## src/rtl/btn_led_toggle.sv

```systemverilog
// -----------------------------------------------------------------------------
// btn_led_toggle
//
// Four independent push-button channels. Each channel synchronizes its raw
// button into the clock domain, debounces it, detects accepted presses and
// toggles an LED on every accepted press.
//
//   per channel: BTN[i] -> s1 -> s2 -> debouncer (stable, cnt)
//                       -> rising-edge detect -> led toggle / press strobe
//
// Parameters
//   DEBOUNCE_CYCLES  consecutive s2 cycles a new level must persist before it
//                    becomes the accepted level (legal 1 .. 2**24-1).
//
// Ports
//   clk        system clock, rising edge active
//   rstn       asynchronous active-low reset
//   BTN[3:0]   raw, asynchronous, bouncing buttons (1 = pressed)
//   LED0..LED3 toggle state per channel (1 = lit)
//   PRESS[3:0] one-cycle strobe per channel marking an accepted press
//
// Every output comes straight from a flop; BTN has no combinational path to
// any output.
// -----------------------------------------------------------------------------
module btn_led_toggle #(
    parameter int DEBOUNCE_CYCLES = 240000
) (
    input  logic       clk,
    input  logic       rstn,
    input  logic [3:0] BTN,
    output logic       LED0,
    output logic       LED1,
    output logic       LED2,
    output logic       LED3,
    output logic [3:0] PRESS
);

    // Counter only has to reach DEBOUNCE_CYCLES-1; keep at least one bit so
    // the DEBOUNCE_CYCLES = 1 case still elaborates.
    localparam int            CW      = (DEBOUNCE_CYCLES > 1) ? $clog2(DEBOUNCE_CYCLES) : 1;
    localparam logic [CW-1:0] CNT_MAX = CW'(DEBOUNCE_CYCLES - 1);

    logic [3:0]         s1;       // first synchronizer stage
    logic [3:0]         s2;       // second synchronizer stage, feeds debouncer
    logic [3:0]         stable;   // accepted (debounced) level
    logic [3:0][CW-1:0] cnt;      // cycles s2 has differed from stable
    logic [3:0]         led;      // toggle state

    logic [3:0] differ;           // s2 disagrees with accepted level
    logic [3:0] at_max;           // counter has reached its terminal value
    logic [3:0] accept;           // s2 becomes the accepted level this edge
    logic [3:0] rise;             // accepted level goes 0 -> 1 this edge

    // The press is detected from the accept condition itself rather than from
    // a delayed copy of stable, so LED and PRESS update on the very edge that
    // stable flips.
    // NOTE: every always_comb output is assigned a default first so no path
    // leaves it unassigned, which would otherwise infer a latch.
    always_comb begin
        differ = '0;
        at_max = '0;
        accept = '0;
        rise   = '0;
        for (int i = 0; i < 4; i++) begin
            differ[i] = s2[i] ^ stable[i];
            at_max[i] = (cnt[i] == CNT_MAX);
            accept[i] = differ[i] & at_max[i];
            rise[i]   = accept[i] & s2[i];
        end
    end

    // NOTE: sequential state uses non-blocking assignments so every flop
    // samples the pre-edge value of its neighbours (s2 <= s1 needs the old s1).
    always_ff @(posedge clk or negedge rstn) begin
        if (!rstn) begin
            // NOTE: the per-channel counters are plain flops, not a RAM, so
            // they are cleared with the rest of the state; a reset mid-count
            // must abort any pending transition.
            s1     <= '0;
            s2     <= '0;
            stable <= '0;
            cnt    <= '0;
            led    <= '0;
            PRESS  <= '0;
        end else begin
            s1 <= BTN;
            s2 <= s1;

            for (int i = 0; i < 4; i++) begin
                if (!differ[i]) begin
                    // Any return to the accepted level restarts qualification.
                    cnt[i] <= '0;
                end else if (at_max[i]) begin
                    stable[i] <= s2[i];
                    cnt[i]    <= '0;
                end else begin
                    cnt[i] <= cnt[i] + CW'(1);
                end
            end

            // Releases (stable 1 -> 0) leave both LED and PRESS untouched.
            led   <= led ^ rise;
            PRESS <= rise;
        end
    end

    assign LED0 = led[0];
    assign LED1 = led[1];
    assign LED2 = led[2];
    assign LED3 = led[3];

endmodule

```

## config.mk

```make
export PLATFORM = asap7
export DESIGN_NAME = btn_led_toggle
export DESIGN_NICKNAME = d
export VERILOG_FILES = /design/src/rtl/btn_led_toggle.sv
export SDC_FILE = /design/constraint.sdc
export NUM_CORES = 1
export LEC_CHECK = 0
export BUFFER_PORTS_ARGS = -buffer_cell BUFx2_ASAP7_75t_R
export CORE_MARGIN = 1.5
export CORE_UTILIZATION = 50
export CORNER = WC
export CTS_BUF_LIST = BUFx8_ASAP7_75t_R
export DETAILED_ROUTE_END_ITERATION = 8
export PLACE_DENSITY = 0.67
export SKIP_LAST_GASP = 1
export SLEW_MARGIN = 0
export SYNTH_ARGS = -nofsm -noshare
export SYNTH_HDL_FRONTEND = slang
export SYNTH_SLANG_ARGS = --single-unit
```

## constraint.sdc

```tcl
# times in ps, capacitances in fF
create_clock -name clk -period 1010 [get_ports clk]
set_clock_uncertainty 20 [all_clocks]
set_input_delay 151.5 -clock clk [delete_from_list [all_inputs] [get_ports clk]]
set_output_delay 151.5 -clock clk [all_outputs]
set_load 5 [all_outputs]
```

==> results of run 1 <==
==> state kept, by name (all words and copies together), names as in the netlist <==
signal / cells
s1: 4
led: 4
cnt: 72
s2: 4
PRESS: 4
stable: 4
==> where the power goes <==
part / switching (W) / internal, W
Combinational: 0.00000541 / 0.00000246
Sequential: 0.00000149 / 0.0000503
Clock: 0.0000297 / 0.0000285
Total: 0.0000366 / 0.0000812
==> cells in the final DEF, fill, tap and decap left out, types with 2 or more instances in the layout <==
cell type / count
AND2x2: 15
AND3x1: 43
AND4x1: 11
AND5x1: 2
AO21x1: 4
AO31x2: 5
AOI21x1: 7
BUFx2: 13
BUFx8: 10
DFFASRHQNx1: 92
INVx1: 45
NAND2x1: 34
NOR2x1: 9
NOR3x1: 7
OA211x2: 10
OA21x2: 5
OA31x2: 2
OAI21x1: 19
OR2x2: 12
OR3x1: 34
OR4x1: 19
OR4x2: 2
OR5x1: 16
OR5x2: 3
TIEHIx1: 92
XNOR2x2: 5
XOR2x2: 13
==> how the worst min path moves through the flow <==
stage,start,endpoint,slack [ps],cells past startpoint
after global placement,s1[1],s2[1],48,1
after CTS,s1[1],s2[1],49,1
after detailed placement,s1[1],s2[1],49,1
after floorplan,s1[0],s2[0],47,1
final,s1[0],s2[0],48,1
after global routing,BTN[1],s1[1],47,1
==> worst max-delay path, cell delays in order, from the launching register on <==
cell and delay (ps):
DFFASRHQNx1 118, OR5x1 136, OR5x1 120, OR5x1 80
AND4x1 30
==> logic make-up (layout without fill, tap and decap cells) <==
family / count (synthesis) / after routing / share of synthesized area (%)
other: 1 / 92 / 0.0636
DFF: 92 / 92 / 50.7
AOI/OAI and AO/OA: 53 / 53 / 9.90
buffers and inverters: 71 / 74 / 5.92
xor gates and xnor gates: 19 / 19 / 4.45
and+or+nand+nor: 208 / 208 / 28.9
==> cell type report <==
class / instances / area share [%]
tie: 92 / 5.27
clock inverter: 6 / 0.630
tap: 84 / 3.21
timing repair buffer: 14 / 1.38
multi-input combinational: 280 / 39.0
clock buffer: 10 / 2.29
inverter: 44 / 2.52
sequential: 92 / 45.7
==> per-layer routing <==
metal | global-route usage (%) | up-vias
M1 | - | 1632
M7 | 0 | -
M3 | 12.2 | 165
M6 | 0 | 0
M2 | 14.9 | 2490
M5 | 2.22 | 0
M4 | 1.49 | 21
==> stage by stage <==
stage	cells	instance area [um2]	setup WS, ps
floorplan	535	72.7	529
global placement	606	74.1	513
detailed placement	606	74.1	504
CTS	622	76.3	504
global route	622	76.3	494
finish	622	76.3	501
==> impl_metrics.yaml, run 1 <==
global_routing:
  first_global_vias: 3970
  grt_pass1_wl_um: 1810
  overflow: 0
  grt_usage_pct: 6.28
  grt_max_degree: 62
clock_network:
  clk_latency_ps: 78
  postCtsResizedCells: 0
  ctsHoldBuffers: 0
  cts.clk_slew.worst_paths_ps: 26
  cts_max_path_buffers: 2
  clock_sinks: 92
  htree_levels: 3
  cts-root-buf: "BUFx8"
  cts_made_buffers: 9
  cts_tree: "done"
  cts_setup_buffers: 0
routing:
  m3_length_um: 532
  routedWlPerCell_um: 1.70
  route.detailed.drc: 0
  drtIter0Drc: 138
  highest_layer: "M5"
  drt_wl_total_um: 1060
  ant_nets: 0
  vias_per_cell: 6.93
  wl_m4_um: 64
  firstDrtPassIters: 3
  wl_m2_um: 436
  via_count: 4308
yosys:
  yosysMostFrequentCell: "DFFASRHQNx1"
  yosysSeqAreaShare_pct: 50.7
  yosys.area.top_type: "DFFASRHQNx1"
  avgSynthCellArea_um2: 0.155
  synth_area_leaders: "DFFASRHQNx1 51%, AND3x1 5.5%, NAND2x1 4.3%, OR3x1 4.3%, OAI21x1 3.2%"
  ys_warn_count: 1
  syn_area_um2: 68.7
  yosysTopAreaCellShare_pct: 50.7
  yosysUniqueCellTypes: 31
  synthFlopType: "DFFASRHQNx1"
  syn_inst: 444
  ys_ff_latch: 92
  async_flop_share_pct: 100
  synth_common_cells: "92 x DFFASRHQNx1, 44 x INVx1, 43 x AND3x1"
worst_setup_path:
  path_class: "flip-flop to flip-flop"
  critPathCaptureType: "flip-flop"
  reg2reg_to: "cnt[35]"
  crit_arrival_ps: 563
  ff2ff_path_depth: 4
  r2r-start: "cnt[18]"
  crit_end: "cnt[35]"
  cp-start-kind: "flip-flop"
  crit_start: "cnt[18]"
  r2r_slack_ps: 501
  required_ps: 1064
  cp_max_fo: 12
timing:
  hold_viol: 0
  rsz0062_at_grt: "no"
  min_period_ps: 509
  setup_violations: 0
  fin_hold_ws_ps: 48.2
  slew_headroom_pct: 31.3
  final.setup.tns_ps: 0
  finalCritPeriodShare_pct: 50.4
  drv_slew: 0
  worst_slew_pin_slew_ps: 220
  fmax_mhz: 1960
floorplanning:
  initial_core_util_pct: 52.0
  fp.dieW_um: 14.7
  ios: 14
  fp.dieArea_um2: 217
  rows: 42
  dieHeight_um: 14.7
  core-area_um2: 132
run:
  maxCapViolCount: 0
layout:
  drive_gt1_share_pct: 19.1
  ff_latch_area_um2: 34.9
  num-nets-final: 539
  fill_cells: 668
  area_growth_pct: 11.0
  multi_input_area_um2: 29.8
  final_util_pct: 57.7
  antenna_cells: 0
status:
  status: "finished, final reports clean"
placement:
  io_buffers: 13
  place.gp.congestion: 0.504
  hpwl_um: 731
worst_hold_path:
  hp-class: "flip-flop to flip-flop"
power:
  ir_worst_vdd_uv: 819
  power.total_w: 0.000118
  p_per_area_nw_per_um2: 1550
  power.leakage_nw: 691
Note: power is estimated with default switching activity, not from simulation.
==> run 2, diff against run 1 <==
Clock period 1010 ps to 500 ps, I/O delays scaled along.
==> run 2 against run 1 <==
Compared with the run above:
- the flow now finishes with violations (negative hold slack)
- sequential power rose by 100%
- maximum frequency rose by 12%
- first-iteration DRC count fell by 4.3%
- largest cell class unchanged
- largest power group unchanged
==> impl_metrics.yaml, run 2 (synthesis gave the netlist of run 1 again) <==
status:
  status: "complete, but fails checks"
  failed_checks: "negative hold slack"
worst_setup_path:
  path_cells: "OR5x2 -> OR5x2 -> OR5x1 -> XNOR2x1"
  critPathMostFrequentCell: "OR5x2"
  crit_path_top_delay_cell: "DFFASRHQNx1"
  required_ps: 527
  path_class: "flip-flop to flip-flop"
  critPathCaptureType: "flip-flop"
  slowest_delay_ps: 105
  cp_max_fo: 7
  crit_start: "cnt[40]"
  r2r_slack_ps: 46
  r2r-start: "cnt[40]"
  crit_arrival_ps: 482
  ff2ff_path_depth: 4
  cp-start-kind: "flip-flop"
  crit_end: "led[2]"
  reg2reg_to: "led[2]"
global_routing:
  grt_max_degree: 41
  grt_pass1_wl_um: 1850
  grt_usage_pct: 6.45
  use_m3_pct: 13.1
  overflow: 0
  grt-busiest-layer: "M2"
  first_global_vias: 4073
  m4_usage_pct: 1.57
  use_m2_pct: 14.7
power:
  p_int_w: 0.000178
  pwr-share-seq_pct: 42.0
  p_sw_share_pct: 27.8
  power.total_w: 0.000247
  power.leakage_nw: 731
  pwr-share-comb_pct: 7.9
  p_per_area_nw_per_um2: 3150
  ir_worst_vdd_uv: 1560
  switchingPower_w: 0.0000689
  power.share.clock_pct: 50.1
timing:
  hold_viol: 2
  final.setup.tns_ps: 0
  worst_slew_pin_slew_ps: 150
  min_period_ps: 454
  setup_violations: 0
  drv_slew: 0
  rsz0062_at_grt: "no"
  fin_ws_ps: 45.8
  fmax_mhz: 2200
  slew_headroom_pct: 53.1
  finalCritPeriodShare_pct: 90.8
  fin_hold_ws_ps: -0.640
placement:
  post-place-ws_ps: 47.2
  place.gp.congestion: 0.507
  dpl.cell_count: 627
  io_buffers: 13
  hpwl_um: 771
layout:
  layout_common_cells: "92 x DFFASRHQNx1, 92 x TIEHIx1, 45 x INVx1, 43 x AND3x1, 40 x BUFx2"
  final_cell_count_no_fill: 649
  regMostFlops: "cnt"
  area_growth_pct: 14.3
  num-nets-final: 567
  fill_cells: 687
  multi_input_area_um2: 29.8
  ff_latch_area_um2: 34.9
  antenna_cells: 0
  largest_register_ffs: 72
  drive_gt1_share_pct: 23.0
worst_hold_path:
  hp-class: "primary input to asynchronous set/reset pin"
clock_network:
  clock_sinks: 92
  cts_made_buffers: 9
  cts_setup_buffers: 0
  clk_latency_ps: 78
  cts-root-buf: "BUFx8"
  cts_tree: "done"
  cts_max_path_buffers: 2
  cts.clk_slew.worst_paths_ps: 24
  htree_levels: 3
routing:
  drtIter0Drc: 132
  wl_m2_um: 438
  route.detailed.drc: 0
  routedWlPerCell_um: 1.68
  vias_per_cell: 6.84
  firstDrtPassIters: 4
  wl_m4_um: 65
  drt_wl_total_um: 1090
  via_count: 4442
  m3_length_um: 562
  ant_nets: 0
floorplanning:
  rows: 42
  fp.dieW_um: 14.7
  dieHeight_um: 14.7
  core-area_um2: 132
  ios: 14
  fp.dieArea_um2: 217
  initial_core_util_pct: 52.0
run:
  maxCapViolCount: 0
-- run 2: cell count changes in the layout (fill, tap and decap cells not counted) --
cell    delta
BUFx2     +27
BUFx8      +3
BUFx6f     +1
INVx3      -1
INVx4      -1
INVx5      -1
INVx6      -1
-- run 2: per-stage QoR --
step	area [um2]	hold WS [ps]	util (%)
finish	78.6	-0.640	59.4
global route	78.6	0.273	59.4
detailed placement	75.7	48.3	57.2
CTS	78.4	0.00598	59.2
global placement	75.7	47.4	57.2
floorplan	72.7	26.8	-
-- run 2: how the worst min path moves through the flow --
stage | to | slack [ps] | cells after the start
detailed placement | s2[2] | 48 | 1
CTS | s1[3] | 0.006 | 2
finish | led[1] | -0.6 | 1
floorplan | PRESS[0] | 27 | 0
global placement | s2[1] | 47 | 1
global route | s1[0] | 0.3 | 2
-- run 2: layout make-up --
cell class	instances	share of cell area, %
Sequential cell	92	44.4
Multi-Input combinational cell	280	37.9
Tie cell	92	5.12
Timing Repair Buffer	42	4.03
Tap cell	84	3.12
Clock buffer	13	2.89
Inverter	44	2.45
Clock inverter	2	0.130
-- run 2: routing by layer --
| metal | vias to the layer above | part of all wire [%] |
|---|---|---|
| M7 | - | 0 |
| M6 | 0 | 0 |
| M5 | 0 | 2.0 |
| M4 | 23 | 6.0 |
| M3 | 155 | 52 |
| M2 | 2577 | 40 |
| M1 | 1687 | - |
-- run 2: power by group through the flow --
| stage | Clock (W) | Combinational, W | Sequential, W |
|---|---|---|---|
| 4_1_cts | 0.000126 | 0.0000193 | 0.000104 |
| 6_report | 0.000124 | 0.0000197 | 0.000104 |
| 3_5_place_dp | 0 | 0.0000188 | 0.000106 |
| 5_1_grt | 0.000132 | 0.0000211 | 0.000104 |
| 3_3_place_gp | 0 | 0.0000187 | 0.000106 |
| 2_1_floorplan | 0 | 0.0000119 | 0.000107 |
-- run 2: critical path: cells and delay by family, from the launching register on --
| family | cells | cell delay [ps] |
|---|---|---|
| simple gates | 3 | 277 |
| flops | 1 | 105 |
| xor+xnor | 1 | 21 |
-- run 2: repair_timing --
item | CTS | global route
hold endpoints to repair | 4 | 3
endpoints found under the setup margin | 0 | 0
gates resized for setup | 0 | 0
hold buffers | 4 | 3
==> run 3, diff against run 2 <==
Settings changed: CORE_MARGIN 1.5 to not set.
==> run 3 against run 2 <==
Compared with the run above:
- setup slack got worse by 16 ps
- routed wire length decreased by 1.4%
- highest routed layer unchanged
- via count decreased by 2.2%
- design area decreased by 0.20%
- critical path depth unchanged
- the flow now finishes without violations
==> impl_metrics.yaml, run 3 (synthesis gave the netlist of run 1 again) <==
clock_network:
  cts_tree: "done"
  htree_levels: 3
  postCtsResizedCells: 0
  cts_max_path_buffers: 2
  clk_latency_ps: 77
  clock_sinks: 92
  cts_setup_buffers: 0
  cts.clk_slew.worst_paths_ps: 25
  ctsHoldBuffers: 5
  cts_made_buffers: 9
  cts-root-buf: "BUFx8"
timing:
  slew_headroom_pct: 48.2
  final.setup.tns_ps: 0
  setup_violations: 0
  drv_slew: 0
  hold_viol: 0
  worst_slew_pin_slew_ps: 166
  min_period_ps: 470
  rsz0062_at_grt: "no"
  finalCritPeriodShare_pct: 94.1
  fmax_mhz: 2130
worst_setup_path:
  crit_arrival_ps: 521
  slowest_delay_ps: 113
  cp-start-kind: "flip-flop"
  critPathMostFrequentCell: "OR5x1"
  critPathCaptureType: "flip-flop"
  path_delay_family: "simple AND/OR/NAND/NOR gates"
  r2r-start: "cnt[20]"
  reg2reg_to: "cnt[35]"
  path_class: "flip-flop to flip-flop"
  ff2ff_path_depth: 4
  cp_max_fo: 8
  crit_start: "cnt[20]"
  r2r_slack_ps: 30
  required_ps: 550
  crit_path_top_delay_cell: "OR5x1"
  cp_num_buf_inv: 0
  path_cells: "OR5x1 -> OR5x1 -> OR5x1 -> AND4x1"
power:
  power.share.clock_pct: 49.9
  p_per_area_nw_per_um2: 3140
  pwr-share-seq_pct: 42.1
  power.leakage_nw: 727
  p_int_w: 0.000174
  pwr-share-comb_pct: 7.9
  switchingPower_w: 0.0000716
  power.total_w: 0.000246
  p_sw_share_pct: 29.1
  ir_worst_vdd_uv: 1460
global_routing:
  grt_usage_pct: 7.19
  grt_pass1_wl_um: 1810
  grt_max_degree: 47
  overflow: 0
  first_global_vias: 4013
layout:
  largest_register_ffs: 72
  layout_common_cells: "92 x DFFASRHQNx1, 92 x TIEHIx1, 44 x INVx1, 43 x AND3x1, 37 x BUFx2"
  drive_gt1_share_pct: 22.9
  area_growth_pct: 14.1
  antenna_cells: 0
  num-nets-final: 565
  regMostFlops: "cnt"
  final_util_pct: 57.9
worst_hold_path:
  whs_endpoint: "s1[0]"
  min_from: "BTN[0]"
  hp-class: "primary input to flip-flop"
  worstHoldPathCells: 2
floorplanning:
  rows: 43
  dieHeight_um: 13.7
  core-area_um2: 135
  fp.dieW_um: 13.7
  initial_core_util_pct: 50.8
  ios: 14
  fp.dieArea_um2: 188
placement:
  hpwl_um: 762
  place.gp.congestion: 0.507
  io_buffers: 13
routing:
  m3_length_um: 560
  routedWlPerCell_um: 1.65
  route.detailed.drc: 0
  ant_nets: 0
  drtIter0Drc: 106
  wl_m2_um: 422
  wl_m4_um: 66
  drt_wl_total_um: 1070
  via_count: 4343
  firstDrtPassIters: 4
  vias_per_cell: 6.69
status:
  status: "finished, final reports clean"
run:
  maxCapViolCount: 0
==> run 3: metrics by stage <==
stage | cells | hold WS (ps) | setup slack (ps) | instance area [um2]
after floorplan | 535 | 26.8 | 19.3 | 72.7
after global placement | 627 | 47.3 | 39.5 | 75.6
after detailed placement | 627 | 48.3 | 34.8 | 75.6
after CTS | 647 | 0.448 | 31.1 | 78.3
after global routing | 649 | 0.0555 | 19.9 | 78.4
final | 649 | 3.53 | 29.6 | 78.4
==> run 3: metal layers <==
| metal | global-route usage, % | share of wire [%] |
|---|---|---|
| M7 | 0 | 0 |
| M5 | 2.52 | 2.1 |
| M3 | 14.7 | 52 |
| M6 | 0 | 0 |
| M2 | 16.5 | 39 |
| M4 | 1.50 | 6.2 |
==> run 3: worst max-delay path by stage <==
stage | endpoint | slack, ps | cells after the start
finish | cnt[35] | 30 | 4
global route | cnt[35] | 20 | 4
CTS | cnt[35] | 31 | 4
detailed placement | cnt[35] | 35 | 4
global placement | cnt[35] | 40 | 4
floorplan | cnt[47] | 19 | 5
==> run 3: worst reg2reg max path: stages (launching register included) <==
cell	delay, ps
DFFASRHQNx1	107
OR5x1	111
OR5x1	114
OR5x1	82
AND4x1	30
==> run 3: layout make-up <==
cell class / count / area [um2]
flip-flops and latches: 92 / 34.9
clock buffers: 12 / 2.10
tie cells: 92 / 4.02
repair buffers: 40 / 2.97
well taps: 86 / 2.51
clock inverters: 3 / 0.248
inverters: 44 / 1.92
multi-input cells: 280 / 29.8
fillers: 718 / 57.0
==> run 3: power by group through the flow <==
stage / registers (W) / logic, W / clock network, W
4_1_cts: 0.000104 / 0.0000194 / 0.000125
3_5_place_dp: 0.000106 / 0.0000188 / 0
6_report: 0.000104 / 0.0000196 / 0.000123
3_3_place_gp: 0.000106 / 0.0000186 / 0
2_1_floorplan: 0.000107 / 0.0000119 / 0
5_1_grt: 0.000104 / 0.0000209 / 0.000131
